===== src/rtl/lcd_ctrl.sv =====
// lcd_ctrl: HD44780 write sequencer behind the LSU LCD register.
// Captures byte writes and drives setup/EN/hold/exec timing on the pins.
module lcd_ctrl #(
  parameter int unsigned T_POWERUP   = 750000,
  parameter int unsigned T_SETUP     = 2,
  parameter int unsigned T_PULSE     = 12,
  parameter int unsigned T_HOLD      = 2,
  parameter int unsigned T_EXEC      = 2000,
  parameter int unsigned T_EXEC_LONG = 82000,
  parameter int unsigned CNT_W       = 20
) (
  input  logic        clk_i,
  input  logic        rst_ni,
  input  logic [31:0] lcd_reg_i,
  output logic [7:0]  lcd_data_o,
  output logic        lcd_rs_o,
  output logic        lcd_rw_o,
  output logic        lcd_en_o,
  output logic        lcd_on_o,
  output logic [31:0] status_o
);

  typedef enum logic [2:0] {
    POWERUP,
    IDLE,
    SETUP,
    PULSE,
    HOLD,
    EXEC
  } state_t;

  localparam logic [CNT_W-1:0] PU_END  = CNT_W'(T_POWERUP);
  localparam logic [CNT_W-1:0] LD_SET  = CNT_W'(T_SETUP - 1);
  localparam logic [CNT_W-1:0] LD_PUL  = CNT_W'(T_PULSE - 1);
  localparam logic [CNT_W-1:0] LD_HLD  = CNT_W'(T_HOLD - 1);
  localparam logic [CNT_W-1:0] LD_EXE  = CNT_W'(T_EXEC - 1);
  localparam logic [CNT_W-1:0] LD_LONG = CNT_W'(T_EXEC_LONG - 1);
  localparam logic [CNT_W-1:0] ONE     = CNT_W'(1);

  state_t           state_q, state_d;
  logic [CNT_W-1:0] timer_q, timer_d;
  logic             req_q, clr_q;
  logic             req_edge, clr_edge;
  logic             tmr_zero, long_cmd;
  logic             pend_v_q, pend_v_d;
  logic [8:0]       pend_q, pend_d;
  logic [8:0]       req_val, go_val, cur_d;
  logic             go;
  logic             ovf_q, ovf_d;
  logic             init_q, init_d;
  logic             busy_d;
  logic [3:0]       status_q;
  logic             unused_bits;

  assign unused_bits = ^{lcd_reg_i[30:12], lcd_reg_i[8]};
  assign req_edge = lcd_reg_i[10] & ~req_q;
  assign clr_edge = lcd_reg_i[11] & ~clr_q;
  assign req_val  = {lcd_reg_i[9], lcd_reg_i[7:0]};
  assign tmr_zero = (timer_q == '0);
  // clear (0x01) and return-home (0x02/0x03) need the long wait
  assign long_cmd = ~lcd_rs_o
                  & (lcd_data_o[7:2] == 6'd0)
                  & (lcd_data_o[1:0] != 2'd0);
  assign lcd_rw_o = 1'b0;
  assign status_o = {28'd0, status_q};
  assign busy_d   = (state_d != IDLE) | pend_v_d;

  always_comb begin
    state_d  = state_q;
    timer_d  = timer_q;
    pend_v_d = pend_v_q;
    pend_d   = pend_q;
    cur_d    = {lcd_rs_o, lcd_data_o};
    ovf_d    = ovf_q;
    init_d   = init_q;
    go       = 1'b0;
    go_val   = req_val;
    unique case (state_q)
      POWERUP: begin
        if (timer_q == PU_END) begin
          init_d = 1'b1;
          if (pend_v_q) begin
            go       = 1'b1;
            go_val   = pend_q;
            pend_v_d = 1'b0;
          end else begin
            state_d = IDLE;
          end
        end else begin
          timer_d = timer_q + ONE;
        end
      end
      IDLE: ;
      SETUP: begin
        if (tmr_zero) begin
          state_d = PULSE;
          timer_d = LD_PUL;
        end else begin
          timer_d = timer_q - ONE;
        end
      end
      PULSE: begin
        if (tmr_zero) begin
          state_d = HOLD;
          timer_d = LD_HLD;
        end else begin
          timer_d = timer_q - ONE;
        end
      end
      HOLD: begin
        if (tmr_zero) begin
          state_d = EXEC;
          timer_d = long_cmd ? LD_LONG : LD_EXE;
        end else begin
          timer_d = timer_q - ONE;
        end
      end
      EXEC: begin
        if (tmr_zero) begin
          if (pend_v_q) begin
            go       = 1'b1;
            go_val   = pend_q;
            pend_v_d = 1'b0;
          end else begin
            state_d = IDLE;
          end
        end else begin
          timer_d = timer_q - ONE;
        end
      end
      default: state_d = POWERUP;
    endcase

    // set wins over clear when both land together
    if (clr_edge) ovf_d = 1'b0;
    if (req_edge) begin
      if (state_d == IDLE && !go) begin
        go     = 1'b1;
        go_val = req_val;
      end else if (!pend_v_q) begin
        pend_v_d = 1'b1;
        pend_d   = req_val;
      end else begin
        ovf_d = 1'b1;
      end
    end

    if (go) begin
      state_d = SETUP;
      timer_d = LD_SET;
      cur_d   = go_val;
    end
  end

  always_ff @(posedge clk_i) begin
    if (rst_ni) begin
      state_q    <= POWERUP;
      timer_q    <= '0;
      req_q      <= 1'b0;
      clr_q      <= 1'b0;
      pend_v_q   <= 1'b0;
      pend_q     <= '0;
      ovf_q      <= 1'b0;
      init_q     <= 1'b0;
      lcd_data_o <= '0;
      lcd_rs_o   <= 1'b0;
      lcd_en_o   <= 1'b0;
      lcd_on_o   <= 1'b0;
      status_q   <= '0;
    end else begin
      state_q    <= state_d;
      timer_q    <= timer_d;
      req_q      <= lcd_reg_i[10];
      clr_q      <= lcd_reg_i[11];
      pend_v_q   <= pend_v_d;
      pend_q     <= pend_d;
      ovf_q      <= ovf_d;
      init_q     <= init_d;
      lcd_rs_o   <= cur_d[8];
      lcd_data_o <= cur_d[7:0];
      lcd_en_o   <= (state_d == PULSE);
      lcd_on_o   <= lcd_reg_i[31];
      status_q   <= {init_d, ovf_d, pend_v_d, busy_d};
    end
  end

endmodule


===== config.mk =====
export PLATFORM = ihp-sg13g2
export DESIGN_NAME = lcd_ctrl
export DESIGN_NICKNAME = d
export VERILOG_FILES = /design/src/rtl/lcd_ctrl.sv
export SDC_FILE = /design/constraint.sdc
export NUM_CORES = 1
export LEC_CHECK = 0
export BUFFER_PORTS_ARGS = -buffer_cell sg13g2_buf_2
export CORE_MARGIN = 30
export CORE_UTILIZATION = 55
export DETAILED_ROUTE_END_ITERATION = 6
export GPL_TIMING_DRIVEN = 0
export PLACE_DENSITY = 0.82
export SETUP_SLACK_MARGIN = 0.15
export SLEW_MARGIN = 30
export SYNTH_ARGS = -nofsm -noshare
export SYNTH_HDL_FRONTEND = slang
export SYNTH_SLANG_ARGS = --single-unit

===== constraint.sdc =====
create_clock -name clk_i -period 3.48 [get_ports clk_i]
set_input_delay 0.174 -clock clk_i [delete_from_list [all_inputs] [get_ports clk_i]]
set_output_delay 0.174 -clock clk_i [all_outputs]
set_load 0.02 [all_outputs]

==> results of run 1 <==
[cell usage after synthesis, types with 16 or more instances]
cell / count / area, sq um
a21oi_1: 36 / 327
a221oi_1: 16 / 232
buf_1: 49 / 356
buf_2: 16 / 145
dfrbpq_1: 49 / 2400
inv_1: 17 / 92.5
nand2_1: 23 / 167
nand3_1: 16 / 145
nor2_1: 30 / 218
nor2b_1: 21 / 191
nor3_1: 21 / 191
o21ai_1: 39 / 354
[final cells by class]
cell class	instances	area, sq um
multi-input cells	327	3370
fillers	650	4120
clock buffers	9	131
tie cells	78	566
repair buffers	63	508
inverters	17	92.5
clock inverters	7	38.1
plain buffers	80	773
flip-flops and latches	49	2400
[layer usage]
metal | track usage (%) | vias to the layer above | wire length [um]
Metal5 | 0.0491 | - | 100
Metal1 | - | 1912 | -
Metal3 | 10.6 | 217 | 6270
Metal4 | 0.234 | 16 | 1150
Metal2 | 19.3 | 1711 | 8010
[power by group through the flow]
stage / Combinational (W) / Clock [W] / Sequential [W]
floorplan: 0.000103 / 0 / 0.000790
global placement: 0.000127 / 0 / 0.000790
detailed placement: 0.000134 / 0 / 0.000791
CTS: 0.000134 / 0.000239 / 0.000780
global route: 0.000153 / 0.000259 / 0.000780
finish: 0.000140 / 0.000229 / 0.000780
[placed cells by master (no fill, tap or decap), types with 21 or more instances in the layout]
master and instances:
o21ai_1 39, nor2b_1 21, nor2_1 30, dfrbpq_1 49
buf_2 44, a21oi_1 36, nor3_1 21, buf_1 84
tiehi 49, inv_1 24, tielo 29, nand2_1 23
[cell families (layout without fill, tap and decap cells)]
family                    after synthesis  count (layout)  synth area share [%]
AOI/OAI and AO/OA                     109             109                  16.9
xor gates and xnor gates                7               7                  1.53
buffers and inverters                  97             176                  13.0
DFF                                    49              49                  36.1
muxes                                  11              11                  3.00
other                                   2              78                 0.218
and+or+nand+nor                       200             200                  29.3
[through the flow]
step           instances  hold WS, ns  area [sq um]  worst slack [ns]  util [%]
2_1_floorplan        551        0.264          7200              1.99         -
3_3_place_gp         579        0.287          7450              1.64      62.1
3_5_place_dp         614        0.281          7710              1.25      64.2
4_1_cts              630       0.0633          7880              1.23      65.7
5_1_grt              630       0.0530          7880              1.06      65.7
6_report             630       0.0802          7880              1.17      65.7
[worst min path at each step]
stage,startpoint,slack [ns],endpoint,cells after the start
global placement,init_q,0.29,init_q,2
CTS,lcd_reg_i[31],0.06,lcd_on_o,2
floorplan,lcd_reg_i[11],0.26,clr_q,1
finish,lcd_reg_i[31],0.08,lcd_on_o,2
detailed placement,init_q,0.28,init_q,2
global route,lcd_reg_i[31],0.05,lcd_on_o,2
[critical path: stages (launching register included)]
cell and delay, ns:
dfrbpq_1 0.18, buf_4 0.07, buf_1 0.15, nor4_2 0.36, and2_1 0.18, buf_8 0.09, nand4_1 0.34, nand3_1 0.15
buf_4 0.15, buf_8 0.08, buf_1 0.19, a22oi_1 0.13, a21oi_1 0.11
[sequential cells by signal (all words and copies together) (netlist names), 3 cells and up]
register / cells
timer_q: 20
pend_q: 9
lcd_data_o: 8
state_q: 3
status_q: 3
==> impl_metrics.env, run 1 <==
export IMPL_hold_viol=0
export IMPL_peakVddDrop_mv=1.84
export IMPL_tightest_slew_ns=0.382
export IMPL_grtUsageTotal_pct=7.31
export IMPL_grt_pass1_vias=3724
export IMPL_ant_nets=0
export IMPL_crit_start="timer_q[2]"
export IMPL_start_kind="flip-flop"
export IMPL_die_y_um=170
export IMPL_wl_per_cell_um=24.6
export IMPL_cellPowerDensity_mw_per_mm2=146
export IMPL_clkPwrFrac_pct=20.0
export IMPL_postCtsHoldBufs=0
export IMPL_syn_mean_instance_area_sq_um=14.0
export IMPL_routed_via_density=6.12
export IMPL_drc=0
export IMPL_io_buffers=28
export IMPL_coreArea_sq_mm=0.0120
export IMPL_htreeDepth=3
export IMPL_r2r_cells=12
export IMPL_crit_type="flip-flop to flip-flop"
export IMPL_dr_pass1_iters=5
export IMPL_diodes=0
export IMPL_p_int_w=0.000935
export IMPL_clockBufferDepth=2
export IMPL_grt_overflow=0
export IMPL_pwr_share_comb_pct=12.2
export IMPL_cts_sinks=49
export IMPL_pin_count=78
export IMPL_slew_headroom_pct=84.8
export IMPL_fmax_mhz=433
export IMPL_yosys_cell_types_count=35
export IMPL_placementRows=29
export IMPL_cts_resized=0
export IMPL_die_x_um=170
export IMPL_cp_max_fo=8
export IMPL_setup_tns_ns=0
export IMPL_tapCellCount=0
export IMPL_clk_latency_ns=0.24
export IMPL_grt_pass1_wl_um=24400
export IMPL_hold_path_class="primary input to flip-flop"
export IMPL_final_min_clock_period_ns=2.31
export IMPL_rr_endpoint="timer_q[1]"
export IMPL_syn_cell_area_sq_mm=0.00665
export IMPL_switching_share_pct=18.7
export IMPL_fin_total_pwr_w=0.00115
export IMPL_rsz0062_at_grt="false"
export IMPL_cts_tree="done"
export IMPL_drive_above_1_share_pct=11.9
export IMPL_clkTransAtPathRegs_ns=0.05
export IMPL_p_seq_share_pct=67.8
export IMPL_p_leak_nw=291
export IMPL_dp_hpwl_um=12500
export IMPL_place_gp_congestion=0.534
export IMPL_drv_fanout=0
export IMPL_syn_inst=475
export IMPL_cp_arrival_ns=2.41
export IMPL_drt_wl_total_um=15500
export IMPL_final_nets=659
export IMPL_switching_power_w=0.000215
export IMPL_rrSetupSlack_ns=1.17
export IMPL_crit_path_end="timer_q[1]"
export IMPL_synth_main_ff_cell="dfrbpq_1"
export IMPL_end_kind="flip-flop"
export IMPL_vias=3856
export IMPL_grt_max_degree=9
export IMPL_antenna_found_initial=0
export IMPL_seq_area_frac_synth_pct=36.1
export IMPL_fin_skew_ns=0.00993
export IMPL_status="finished, final reports clean"
export IMPL_ctsRootBufferMaster="buf_4"
export IMPL_cp_required_ns=3.58
export IMPL_setup_viol=0
export IMPL_dieArea_sq_mm=0.0289
export IMPL_start_util_pct=55.4
export IMPL_drtIter0Drc=320
export IMPL_fin_crit_sh_pct=66.4
export IMPL_syn2layout_area_growth_pct=18.5
export IMPL_ys_ff_latch=49
export IMPL_cts_setup_buffers=0
export IMPL_slew_viol_final=0
export IMPL_r2r_start="timer_q[2]"
export IMPL_synth_warnings=1
export IMPL_numCtsBuffers=9
export IMPL_drv_cap=0
No activity file was read; power rests on OpenSTA's default activity.
==> run 2, diff against run 1 <==
clock period = 2.32 ns   (was 3.48 ns; I/O delays follow)
==> impl_metrics.env, run 2 (same netlist as run 1, synthesis figures left out) <==
export IMPL_cts_sinks=49
export IMPL_peakVddDrop_mv=2.75
export IMPL_pre_cts_ws_ns=0.0861
export IMPL_switching_power_w=0.000325
export IMPL_fin_crit_sh_pct=88.2
export IMPL_drc=0
export IMPL_vias=3909
export IMPL_clkPwrFrac_pct=20.0
export IMPL_grt_overflow=0
export IMPL_grt_max_degree=9
export IMPL_tightest_slew_ns=0.366
export IMPL_setup_tns_ns=0
export IMPL_largest_register_ffs=20
export IMPL_fin_ws_ns=0.274
export IMPL_switching_share_pct=18.8
export IMPL_dr_pass1_iters=5
export IMPL_pin_count=78
export IMPL_dp_hpwl_um=12500
export IMPL_ant_nets=0
export IMPL_coreArea_sq_mm=0.0120
export IMPL_die_x_um=170
export IMPL_drive_above_1_share_pct=12.2
export IMPL_p_leak_nw=286
export IMPL_grt_pass1_vias=3729
export IMPL_p_seq_share_pct=67.7
export IMPL_reg_largest_list="timer_q (20), pend_q (9), lcd_data_o (8)"
export IMPL_rsz0062_at_grt="true"
export IMPL_syn2layout_area_growth_pct=19.9
export IMPL_htreeDepth=3
export IMPL_grt_pass1_wl_um=24500
export IMPL_diodes=0
export IMPL_clkTransAtPathRegs_ns=0.05
export IMPL_cp_max_fo=8
export IMPL_start_util_pct=55.4
export IMPL_final_cell_mix="89 x buf_1, 49 x dfrbpq_1, 49 x tiehi, 44 x buf_2, 39 x o21ai_1"
export IMPL_numCtsBuffers=9
export IMPL_hold_path_class="primary input to flip-flop"
export IMPL_io_buffers=28
export IMPL_slew_headroom_pct=85.4
export IMPL_placementRows=29
export IMPL_cp_required_ns=2.43
export IMPL_drtIter0Drc=399
export IMPL_crit_type="flip-flop to flip-flop"
export IMPL_wl_per_cell_um=24.6
export IMPL_dieArea_sq_mm=0.0289
export IMPL_drt_wl_total_um=15700
export IMPL_setup_viol=0
export IMPL_die_y_um=170
export IMPL_p_int_w=0.00140
export IMPL_routed_via_density=6.13
export IMPL_tapCellCount=0
export IMPL_antenna_found_initial=0
export IMPL_final_min_clock_period_ns=2.05
export IMPL_start_kind="flip-flop"
export IMPL_final_nets=667
export IMPL_hold_viol=0
export IMPL_place_gp_congestion=0.534
export IMPL_cellPowerDensity_mw_per_mm2=217
export IMPL_top_register="timer_q"
export IMPL_clk_latency_ns=0.24
export IMPL_end_kind="flip-flop"
export IMPL_cts_tree="done"
export IMPL_drv_fanout=0
export IMPL_fmax_mhz=489
export IMPL_cp_arrival_ns=2.15
export IMPL_fin_total_pwr_w=0.00173
export IMPL_pwr_share_comb_pct=12.3
export IMPL_grtUsageTotal_pct=7.38
export IMPL_status="finished, final reports clean"
export IMPL_drv_cap=0
export IMPL_ctsRootBufferMaster="buf_4"
export IMPL_slew_viol_final=0
export IMPL_clockBufferDepth=2
export IMPL_final_common_cell="buf_1"
export IMPL_fin_skew_ns=0.00861
==> run 2: through the flow <==
step	instance area, sq um	cells	hold slack (ns)	utilization (%)
after detailed placement	7710	614	0.273	64.2
after floorplan	7200	551	0.206	-
final	7970	638	0.0400	66.4
after global placement	7450	579	0.270	62.1
after global routing	7970	638	0.00626	66.4
after CTS	7920	634	0.00531	66.0
==> run 2: final timing paths <==
kind,startpoint,endpoint,slack [ns],depth (start not counted)
setup / recovery,timer_q[7],timer_q[1],0.27,13
hold reg to reg,init_q,init_q,0.29,2
setup reg to reg,timer_q[7],timer_q[1],0.27,13
hold / removal,lcd_reg_i[11],clr_q,0.04,2
==> run 2: what timing repair did <==
action / CTS / global route
pin swaps: 2 / 2
endpoints found under the setup margin: 11 / 19
resized for setup: 0 / 1
setup buffers: 4 / 3
hold buffers: 0 / 1
endpoints found under the hold margin: 0 / 1
==> run 2: cell type report <==
cell class,count,area (sq um)
Clock inverter,7,38.1
Fill cell,644,4030
Timing Repair Buffer,71,590
Inverter,17,92.5
Sequential cell,49,2400
Buffer,80,773
Tie cell,78,566
Clock buffer,9,131
Multi-Input combinational cell,327,3380
==> run 2: power by group through the flow <==
stage | Combinational, W | Sequential [W] | Clock, W
finish | 0.000213 | 0.00117 | 0.000346
global route | 0.000232 | 0.00117 | 0.000389
CTS | 0.000202 | 0.00117 | 0.000358
detailed placement | 0.000201 | 0.00119 | 0
global placement | 0.000191 | 0.00119 | 0
floorplan | 0.000155 | 0.00119 | 0
==> run 2: routing by layer <==
layer   up-vias  wire length [um]  track usage, %
Metal1     1924                 -               -
Metal2     1726              8040            19.6
Metal3      247              6370            10.7
Metal4       12              1240           0.249
Metal5        -                62               0
==> run 2: critical path, cell delays in order, from the launching register on <==
cell	delay (ns)
dfrbpq_1	0.18
buf_2	0.08
buf_1	0.14
nor4_2	0.31
and2_1	0.18
buf_8	0.09
nand4_1	0.11
buf_4	0.12
buf_4	0.08
a21oi_2	0.10
or3_2	0.14
buf_8	0.08
buf_1	0.22
a21oi_1	0.09
==> run 3, diff against run 2 <==
--- a/config.mk
+++ b/config.mk
@@ -17,2 +17,3 @@
 export SYNTH_HDL_FRONTEND = slang
 export SYNTH_SLANG_ARGS = --single-unit
+export TNS_END_PERCENT = 20
==> constraint.sdc (replaced) <==
create_clock -name clk_i -period 2.32 [get_ports clk_i]
set_input_delay 0.116 -clock clk_i [delete_from_list [all_inputs] [get_ports clk_i]]
set_output_delay 0.116 -clock clk_i [all_outputs]
set_load 0.1 [all_outputs]
==> impl_metrics.env, run 3 (same netlist as run 1, synthesis figures left out) <==
export IMPL_status="finished, final reports clean"
export IMPL_slew_headroom_pct=85.8
export IMPL_drtIter0Drc=357
export IMPL_tightest_slew_ns=0.357
export IMPL_top_register="timer_q"
export IMPL_syn2layout_area_growth_pct=19.7
export IMPL_wl_per_cell_um=24.5
export IMPL_hold_viol=0
export IMPL_rrSetupSlack_ns=0.25
export IMPL_metal3WireLength_um=6280
export IMPL_rr_endpoint="lcd_data_o[4]"
export IMPL_cp_required_ns=2.41
export IMPL_routed_via_density=6.08
export IMPL_crit_type="flip-flop to flip-flop"
export IMPL_dr_wl_metal4_um=1320
export IMPL_drive_above_1_share_pct=12.1
export IMPL_die_y_um=170
export IMPL_grt_pass1_vias=3729
export IMPL_reg_largest_list="timer_q (20), pend_q (9), lcd_data_o (8)"
export IMPL_cp_arrival_ns=2.17
export IMPL_min_path_cells=2
export IMPL_clk_latency_ns=0.24
export IMPL_setup_tns_ns=0
export IMPL_largest_register_ffs=20
export IMPL_post_route_util_pct=66.3
export IMPL_final_nets=667
export IMPL_coreArea_sq_mm=0.0120
export IMPL_grtUsageTotal_pct=7.38
export IMPL_grt_overflow=0
export IMPL_metal2Wirelength_um=7930
export IMPL_start_util_pct=55.4
export IMPL_vias=3880
export IMPL_cp_max_fo=8
export IMPL_end_kind="flip-flop"
export IMPL_start_kind="flip-flop"
export IMPL_ctsRootBufferMaster="buf_4"
export IMPL_grt_pass1_wl_um=24500
export IMPL_min_from="lcd_reg_i[11]"
export IMPL_cts_resized=0
export IMPL_final_cell_mix="89 x buf_1, 49 x dfrbpq_1, 49 x tiehi, 44 x buf_2, 39 x o21ai_1"
export IMPL_cellPowerDensity_mw_per_mm2=227
export IMPL_peakVddDrop_mv=2.92
export IMPL_clkTransAtPathRegs_ns=0.05
export IMPL_placementRows=29
export IMPL_dieArea_sq_mm=0.0289
export IMPL_place_gp_congestion=0.534
export IMPL_p_leak_nw=287
export IMPL_htreeDepth=3
export IMPL_hold_path_class="primary input to flip-flop"
export IMPL_numCtsBuffers=9
export IMPL_dr_pass1_iters=5
export IMPL_fin_crit_sh_pct=89.4
export IMPL_final_min_clock_period_ns=2.07
export IMPL_slew_viol_final=0
export IMPL_r2r_start="timer_q[1]"
export IMPL_clockBufferDepth=2
export IMPL_fin_skew_ns=0.00863
export IMPL_final_common_cell="buf_1"
export IMPL_dp_hpwl_um=12500
export IMPL_r2r_cells=11
export IMPL_drt_wl_total_um=15600
export IMPL_drc=0
export IMPL_die_x_um=170
export IMPL_diodes=0
export IMPL_cts_sinks=49
export IMPL_grt_max_degree=9
export IMPL_setup_viol=0
export IMPL_drv_cap=0
export IMPL_io_buffers=28
export IMPL_rsz0062_at_grt="true"
export IMPL_whs_endpoint="clr_q"
export IMPL_cts_tree="done"
export IMPL_tapCellCount=0
export IMPL_fmax_mhz=482
export IMPL_ant_nets=0
export IMPL_pin_count=78
export IMPL_antenna_found_initial=0
export IMPL_drv_fanout=0
[run 3: changes by cell type in the layout (fill, tap and decap cells not counted)]
cell    previous run  this run
nor4_1            13        14
nor4_2             5         4
[run 3: area by class of cell]
cell class                      count  area, sq um
Multi-Input combinational cell    327         3370
Buffer                             80          773
Inverter                           17         92.5
Sequential cell                    49         2400
Clock inverter                      7         38.1
Timing Repair Buffer               71          590
Tie cell                           78          566
Clock buffer                        9          131
Fill cell                         646         4040
[run 3: how the worst max path moves through the flow]
stage                 from            end  depth (start not counted)  slack, ns
4_1_cts         timer_q[1]      pend_q[5]                         11       0.29
5_1_grt         timer_q[1]  lcd_data_o[7]                         11       0.13
3_3_place_gp    timer_q[0]     timer_q[0]                         10       0.48
6_report        timer_q[1]  lcd_data_o[4]                         11       0.25
3_5_place_dp    timer_q[2]     timer_q[1]                         12       0.09
2_1_floorplan  timer_q[14]     timer_q[0]                         10       0.83
[run 3: critical path, stage by stage, from the launching register on]
cell	delay, ns
dfrbpq_1	0.20
buf_2	0.09
buf_1	0.14
or4_1	0.22
buf_2	0.11
nor4_1	0.26
and4_1	0.25
or3_1	0.12
buf_2	0.10
buf_1	0.18
a21oi_1	0.11
a221oi_1	0.15
[run 3: power breakdown]
group,internal (W),total (W),switching (W)
Combinational,0.0000881,0.000295,0.000207
Sequential,0.00116,0.00117,0.00000693
Clock,0.000152,0.000345,0.000193
Total,0.00140,0.00181,0.000406
[run 3: through the flow]
stage | power, W | instances | cell area, sq um | hold slack (ns) | worst slack (ns)
4_1_cts | 0.00181 | 634 | 7920 | 0.00531 | 0.291
6_report | 0.00181 | 638 | 7960 | 0.0405 | 0.246
3_5_place_dp | 0.00147 | 614 | 7710 | 0.273 | 0.0861
5_1_grt | 0.00187 | 638 | 7960 | 0.00626 | 0.133
3_3_place_gp | 0.00146 | 579 | 7450 | 0.270 | 0.481
2_1_floorplan | 0.00142 | 551 | 7200 | 0.206 | 0.830
[run 3: layer usage]
metal,share of wire [%],up-vias,track usage (%)
Metal1,-,1928,-
Metal3,40,229,10.7
Metal4,8.4,17,0.249
Metal5,0.66,-,0
Metal2,51,1706,19.6
[run 3: what timing repair did]
| item | CTS | global route |
|---|---|---|
| pin swaps | 2 | 2 |
| setup buffers | 4 | 3 |
| endpoints found under the setup margin | 11 | 19 |
| endpoints found under the hold margin | 0 | 1 |
| hold buffers | 0 | 1 |
